==> config.mk <==
export PLATFORM = ihp-sg13g2
export DESIGN_NAME = multdiv_seq_ctrl
export DESIGN_NICKNAME = d
export VERILOG_FILES = /design/src/rtl/multdiv_seq_ctrl.sv
export SDC_FILE = /design/constraint.sdc
export NUM_CORES = 1
export LEC_CHECK = 0
export ABC_AREA = 1
export BUFFER_PORTS_ARGS = -buffer_cell sg13g2_buf_2
export CAP_MARGIN = 20
export CORE_MARGIN = 22
export CORE_UTILIZATION = 40
export DETAILED_ROUTE_END_ITERATION = 6
export PLACE_DENSITY = 0.78
export SLEW_MARGIN = 20
export SYNTH_ARGS = -nofsm -noshare
export SYNTH_HDL_FRONTEND = slang
export SYNTH_SLANG_ARGS = --single-unit
==> constraint.sdc <==
create_clock -name clock -period 1.7 [get_ports clock]
set_clock_uncertainty 0.1 [all_clocks]
set_input_delay 0.085 -clock clock [delete_from_list [all_inputs] [get_ports clock]]
set_output_delay 0.085 -clock clock [all_outputs]
set_load 0.03 [all_outputs]
==> src/rtl/multdiv_seq_ctrl.sv <==
// rtl/multdiv_seq_ctrl.sv - sequencer for the shared multi-cycle multiplier/divider
//
// Detects mul/div in the D/X latch, fires a one-cycle start pulse at the unit,
// stalls the front of the pipeline until the result arrives, a timeout expires
// or a flush aborts, then presents the result to the X-stage mux for one cycle.
//
// Ports:
//   clock, reset        rising-edge clock, asynchronous active-low reset
//   ir_dx, flush        D/X instruction and branch/jump flush
//   md_result/ready/exception  multdiv unit response
//   ctrl_mult/ctrl_div  one-cycle start pulses
//   stall               holds PC, F/D and D/X latches
//   md_sel, res_out, exc, rstatus_code  one-cycle result presentation
//   busy                controller not idle
//
// Optional build macro MDCTRL_PERF_EN adds saturating perf_stall_cycles and
// perf_timeouts counters.

module multdiv_seq_ctrl #(
  parameter int MAX_CYCLES  = 40,
  parameter int RSTATUS_MUL = 4,
  parameter int RSTATUS_DIV = 5
) (
  input  logic        clock,
  input  logic        reset,
  input  logic [31:0] ir_dx,
  input  logic        flush,
  input  logic [31:0] md_result,
  input  logic        md_ready,
  input  logic        md_exception,
  output logic        ctrl_mult,
  output logic        ctrl_div,
  output logic        stall,
  output logic        md_sel,
  output logic [31:0] res_out,
  output logic        exc,
  output logic [31:0] rstatus_code,
  output logic        busy
`ifdef MDCTRL_PERF_EN
  ,
  output logic [31:0] perf_stall_cycles,
  output logic [15:0] perf_timeouts
`endif
);

  localparam int CW = $clog2(MAX_CYCLES + 1);

  typedef enum logic [1:0] {S_IDLE, S_START, S_WAIT, S_DONE} state_t;

  state_t         state_q, state_d;
  logic           op_div_q, op_div_d;
  logic [CW-1:0]  cnt_q, cnt_d;
  logic [31:0]    res_q, res_d;
  logic           exc_q, exc_d;
  logic [31:0]    rstatus_q, rstatus_d;

  logic           is_mul, is_div, md_instr;
  logic [CW-1:0]  cnt_inc;
  logic [31:0]    exc_code;
  logic           timeout_evt;

  assign is_mul   = (ir_dx[31:27] == 5'b00000) && (ir_dx[6:2] == 5'b00110);
  assign is_div   = (ir_dx[31:27] == 5'b00000) && (ir_dx[6:2] == 5'b00111);
  assign md_instr = is_mul | is_div;

  // cnt_inc is the number of WAIT cycles including the current one, so the
  // timeout fires in the MAX_CYCLES-th WAIT cycle.
  assign cnt_inc  = cnt_q + 1'b1;
  assign exc_code = op_div_q ? 32'(RSTATUS_DIV) : 32'(RSTATUS_MUL);

  always_comb begin
    state_d     = state_q;
    op_div_d    = op_div_q;
    cnt_d       = cnt_q;
    res_d       = res_q;
    // exc/rstatus are only meaningful in DONE, so they drop back to zero
    // whenever a new capture is not happening.
    exc_d       = 1'b0;
    rstatus_d   = '0;
    timeout_evt = 1'b0;
    case (state_q)
      S_IDLE: begin
        if (md_instr && !flush) begin
          op_div_d = is_div;
          state_d  = S_START;
        end
      end
      S_START: begin
        cnt_d   = '0;
        state_d = flush ? S_IDLE : S_WAIT;
      end
      S_WAIT: begin
        if (flush) begin
          state_d = S_IDLE;
        end else if (md_ready) begin
          res_d     = md_result;
          exc_d     = md_exception;
          rstatus_d = md_exception ? exc_code : 32'd0;
          state_d   = S_DONE;
        end else if (cnt_inc == CW'(MAX_CYCLES)) begin
          res_d       = '0;
          exc_d       = 1'b1;
          rstatus_d   = exc_code;
          timeout_evt = 1'b1;
          state_d     = S_DONE;
        end else begin
          cnt_d = cnt_inc;
        end
      end
      S_DONE: begin
        state_d = S_IDLE;
      end
      default: state_d = S_IDLE;
    endcase
  end

  always_ff @(posedge clock or negedge reset) begin
    if (!reset) begin
      state_q   <= S_IDLE;
      op_div_q  <= 1'b0;
      cnt_q     <= '0;
      res_q     <= '0;
      exc_q     <= 1'b0;
      rstatus_q <= '0;
    end else begin
      state_q   <= state_d;
      op_div_q  <= op_div_d;
      cnt_q     <= cnt_d;
      res_q     <= res_d;
      exc_q     <= exc_d;
      rstatus_q <= rstatus_d;
    end
  end

  assign ctrl_mult    = (state_q == S_START) && !op_div_q;
  assign ctrl_div     = (state_q == S_START) &&  op_div_q;
  assign md_sel       = (state_q == S_DONE);
  assign busy         = (state_q != S_IDLE);
  assign res_out      = res_q;
  assign exc          = exc_q;
  assign rstatus_code = rstatus_q;

  // Stall rises in the same cycle the mul/div shows up in D/X; it is held low
  // while reset is asserted so every output is quiet during reset.
  assign stall = reset &&
                 (((state_q == S_IDLE) && md_instr && !flush) ||
                  (state_q == S_START) || (state_q == S_WAIT));

`ifdef MDCTRL_PERF_EN
  logic [31:0] perf_stall_q, perf_stall_d;
  logic [15:0] perf_to_q, perf_to_d;

  always_comb begin
    perf_stall_d = perf_stall_q;
    perf_to_d    = perf_to_q;
    if (stall && (perf_stall_q != '1)) perf_stall_d = perf_stall_q + 1'b1;
    if (timeout_evt && (perf_to_q != '1)) perf_to_d = perf_to_q + 1'b1;
  end

  always_ff @(posedge clock or negedge reset) begin
    if (!reset) begin
      perf_stall_q <= '0;
      perf_to_q    <= '0;
    end else begin
      perf_stall_q <= perf_stall_d;
      perf_to_q    <= perf_to_d;
    end
  end

  assign perf_stall_cycles = perf_stall_q;
  assign perf_timeouts     = perf_to_q;
`else
  logic unused_timeout;
  assign unused_timeout = timeout_evt;
`endif

endmodule

After elaboration in Yosys (flattened, before gate mapping)
Cells that the tools add are included.

Logic and storage cells: 63. Bits in latches: 0. Memories: 0. Memory bits (read-only): 0. RAM bits: 0. Input port bits: 69. Output and inout bits: 70. Register bits: 74.

Multiplexer cells: 22. Add/sub/neg operators: 1. Div/mod/pow operators: 0. $lt $le $gt $ge: 0. Reduce and logical (&&, ||, !) cells: 21. Multiply operators: 0. Bitwise operators: 2. Equal/unequal tests: 11. Shift-type cells: 0.

Operator list (number): $mux W32 (2); $mux W6 (3); $mux W3 (5); $pmux W6 S2 (1); $eq A5 B3 Y1 const B (2); $mux W2 (5); $logic_and A1 B1 Y1 (8); $ne A2 B2 Y1 const B (4); $pmux W2 S4 (1); $add A6 B1 Y6 const B (1); $eq A6 B6 Y1 const B (1); $reduce_bool A2 Y1 (3); $logic_not A5 Y1 (1); $mux W1 (5); $eq A2 B2 Y1 const B (2); $ne A4 B4 Y1 const B (1); $reduce_and A2 Y1 (2); $reduce_and A4 Y1 (1); $reduce_and A3 Y1 (1); $eq A2 B1 Y1 const B (1); $logic_not A1 Y1 (2); $logic_not A2 Y1 (1); $logic_or A1 B1 Y1 (2); $not A1 Y1 (1); $or A1 B1 Y1 (1).

Longest topological paths before layout
Depth in word-level cells: 8. Depth in mapped cells: 8. Gate-level depth less buffers: 7.

Worst setup path before layout
OpenSTA, ideal clock, no wires.

Kind: reg2reg. Start point: register state_q[0]. End point: register res_q[0], in the netlist res_out[0]. Path slack: 0.660 ns. Buffers on the path: 1. Cell stages (with the launch flop): 7. Arrival time: 0.818 ns. Cells stage by stage: dfrbpq_1 -> nand2b_2 -> nor2_2 -> inv_1 -> a21oi_2 -> buf_8 -> o21ai_1.

Longest elaborated chain between the ends: 2.

RTL lines: start, declared (line 50) `state_t state_q, state_d;`; start signal, assigned (line 126) `state_q <= state_d;`; $eq A2 B2 Y1 (line 81) `case (state_q)`; $reduce_and A3 Y1 (no line); end signal, assigned (line 129) `res_q <= res_d;`; end, declared (line 53) `logic [31:0] res_q, res_d;`.

Every way passes these cells. A chain may end at the register's enable or synchronous reset.

Final worst setup path
Start point: register state_q[0]. End point: register res_q[21], in the netlist res_out[21].

The elaborated chain is that of the path after synthesis.

==> summary.txt <==
Clock tree
  • CTS H-tree depth: 3
  • Root buf cell: buf_4
  • CTS Sinks: 43
  • Num CTS Buffers: 9
  • Reg clk slew, reported paths: 0.04 ns
  • Clk buf depth: 2
  • Clock Latency Late Sink: 0.22 ns
  • CTS tree: built
  • Post_cts resized: 0

Detailed routing
  • Total number of vias: 2,112
  • Drt pass-1 iters: 4
  • Routed Metal2 length: 5090 um
  • DR DRC count: 0
  • DR iter-0 viols: 114
  • Via density: 5.24
  • Metal3 wire length: 5040 um
  • Detail Route Antenna Nets: 0
  • Wirelength per Cell: 25.9 um
  • Metal4 WL: 321 um
  • Routed WL: 10,400 um

Synthesis
  • Post-synth top area share: 55.2%
  • Synth area leaders: dfrbpq_1, nand3_1, o21ai_1
  • Synth area leader: dfrbpq_1
  • Synth warnings: 1
  • Mapped Cells: 257
  • Sequential-to-total area share from yosys stat: 55.2%
  • Top FF cell, synth: dfrbpq_1
  • Mapped Area: 3820 sq um
  • Cell variety after synth: 20
  • Mean Syn Cell Area: 14.9 sq um
  • FF+latch count, synth: 43

Cells and area
  • Fin nets: 469
  • Fraction of layout instances using a drive strength above 1: 24.6%
  • Leading cell type in the layout, fill and taps excluded: buf_2
  • # fillers: 475
  • Post-synthesis to final-layout area growth: 41.3%
  • Antenna diode count: 0
  • Most frequent cells in the layout: buf_2, inv_1, nand3_1, dfrbpq_1, dlygate4sd3_1

Placement
  • IO buf count: 86
  • Final HPWL DP: 7410 um
  • Place WS: 0.292 ns
  • RD Place Congestion: 0.592

STA
  • Final period utilization: 82.6%
  • Least-Margin Pin Slew: 0.225 ns
  • Setup TNS: 0 ns
  • Final setup viols: 0
  • RSZ-0062 raised after global routing: no
  • Max-fanout violation count: 0
  • Slew HR: 91.0%
  • Slew Limit Fails: 0
  • FMAX: 712 MHz
  • Fin crit period: 1.40 ns
  • Final hold slack: 0.0742 ns
  • Fin. Hold Viols: 0
  • Setup WS post-layout: 0.296 ns

Power
  • VDD IR max: 4.96 mV
  • Switching Power: 1.20 mW
  • Part of the power in registers: 54.5%
  • Sw frac: 31.6%
  • Logic pwr share: 34.2%
  • Power density cells: 703 nW/um^2
  • Internal: 2.59 mW
  • Clock power share: 11.4%
  • Leak: 278 nW

Die
  • Die width: 142 um
  • FP Rows: 25
  • IO Pins: 139
  • Die area: 20,100 sq um
  • Die Y: 142 um
  • Tap cells: 0
  • Initial core utilization: 41.5%
  • Placeable Area: 9210 sq um

Setup path
  • Highest net fanout along the worst path: 8
  • Worst setup EP type: flip-flop
  • Critical path class: reg2reg
  • R2R setup slack: 0.30 ns
  • Startpoint Class: flip-flop
  • Crit path DAT: 1.40 ns
  • Critical path required time: 1.70 ns

Global routing
  • Aggregate global-route resource usage: 7.03%
  • GRT Residual Overflow: 0
  • Number of global-route vias before repair: 2,232
  • Global-route wire length before repair: 15,200 um
  • Largest net degree at the start of global routing: 9
  • Initial antenna violation count: 0

Outcome
  • Status: finished, final reports clean

Job
  • MaxCap Viol Count: 0

Min path
  • Hold WC Path Type: in2reg
path summary, 6_finish.rpt:
check,startpoint,to,depth (start not counted)
max in group asynchronous,reset,res_out[26],4
max,state_q[0],res_out[21],6
min in group asynchronous,reset,res_out[20],2
min reg2reg,cnt_q[0],cnt_q[0],1
min,ir_dx[30],state_q[0],6
max reg2reg,state_q[0],res_out[21],6
registers in the layout (all words and copies together) (netlist names):
signal and cells:
cnt_q 6, state_q 2, res_out 32, rstatus_code 1
exc 1, op_div_q 1
per-layer routing:
metal / GRT usage [%] / part of all wire [%]
Metal5: 0 / 0
Metal4: 0 / 3.1
Metal3: 11.5 / 48
Metal2: 17.3 / 49
layout make-up:
class                   count  area (sq um)  area share [%]
clock buffers               9           131            2.42
multi-input cells         124          1090            20.3
tie cells                  30           218            4.04
inverters                  47           256            4.74
repair buffers            145          1560            29.0
flip-flops and latches     43          2110            39.1
clock inverters             5          27.2           0.505
cells in the mapped netlist (3+ instances only):
cell type  instances
inv_1             47
buf_1             38
o21ai_1           32
dfrbpq_1          43
a21oi_1            6
nand3_1           45
buf_8              3
nor3_1             6
nor2_1            12
nand2_1           15
worst max-delay path: stages (launching register included):
cell and delay (ns):
dfrbpq_1 0.20, nand2b_2 0.17, nor2_2 0.19, inv_1 0.11, a21oi_2 0.18, buf_1 0.22
o21ai_1 0.11
power by group through the flow:
stage / clock network (mW) / logic (mW) / registers (mW)
2_1_floorplan: 0 / 0.419 / 2.41
3_3_place_gp: 0 / 1.20 / 2.06
3_5_place_dp: 0 / 1.22 / 2.07
4_1_cts: 0.440 / 1.28 / 2.05
5_1_grt: 0.478 / 1.40 / 2.09
6_report: 0.430 / 1.30 / 2.06
cells by family after synthesis:
kind of cell	after synthesis	share of synthesized area (%)
buffers and inverters	89	16.0
AND/OR/NAND/NOR	85	19.2
flip-flops	43	55.2
AO/OA/AOI/OAI	39	9.41
other	1	0.190
timing repair:
item,CTS,global route
hold endpoints to repair,40,0
hold buffers,39,0
setup buffers,0,0
endpoints found under the setup margin,0,0
per-stage QoR:
step	cells	power [mW]	cell area [sq um]	utilization, %
after floorplan	286	2.83	4030	-
after global placement	350	3.26	4600	49.9
after detailed placement	350	3.29	4600	49.9
after CTS	403	3.78	5390	58.6
after global routing	403	3.96	5390	58.6
final	403	3.79	5390	58.6
(Power assumes the default switching activity.)
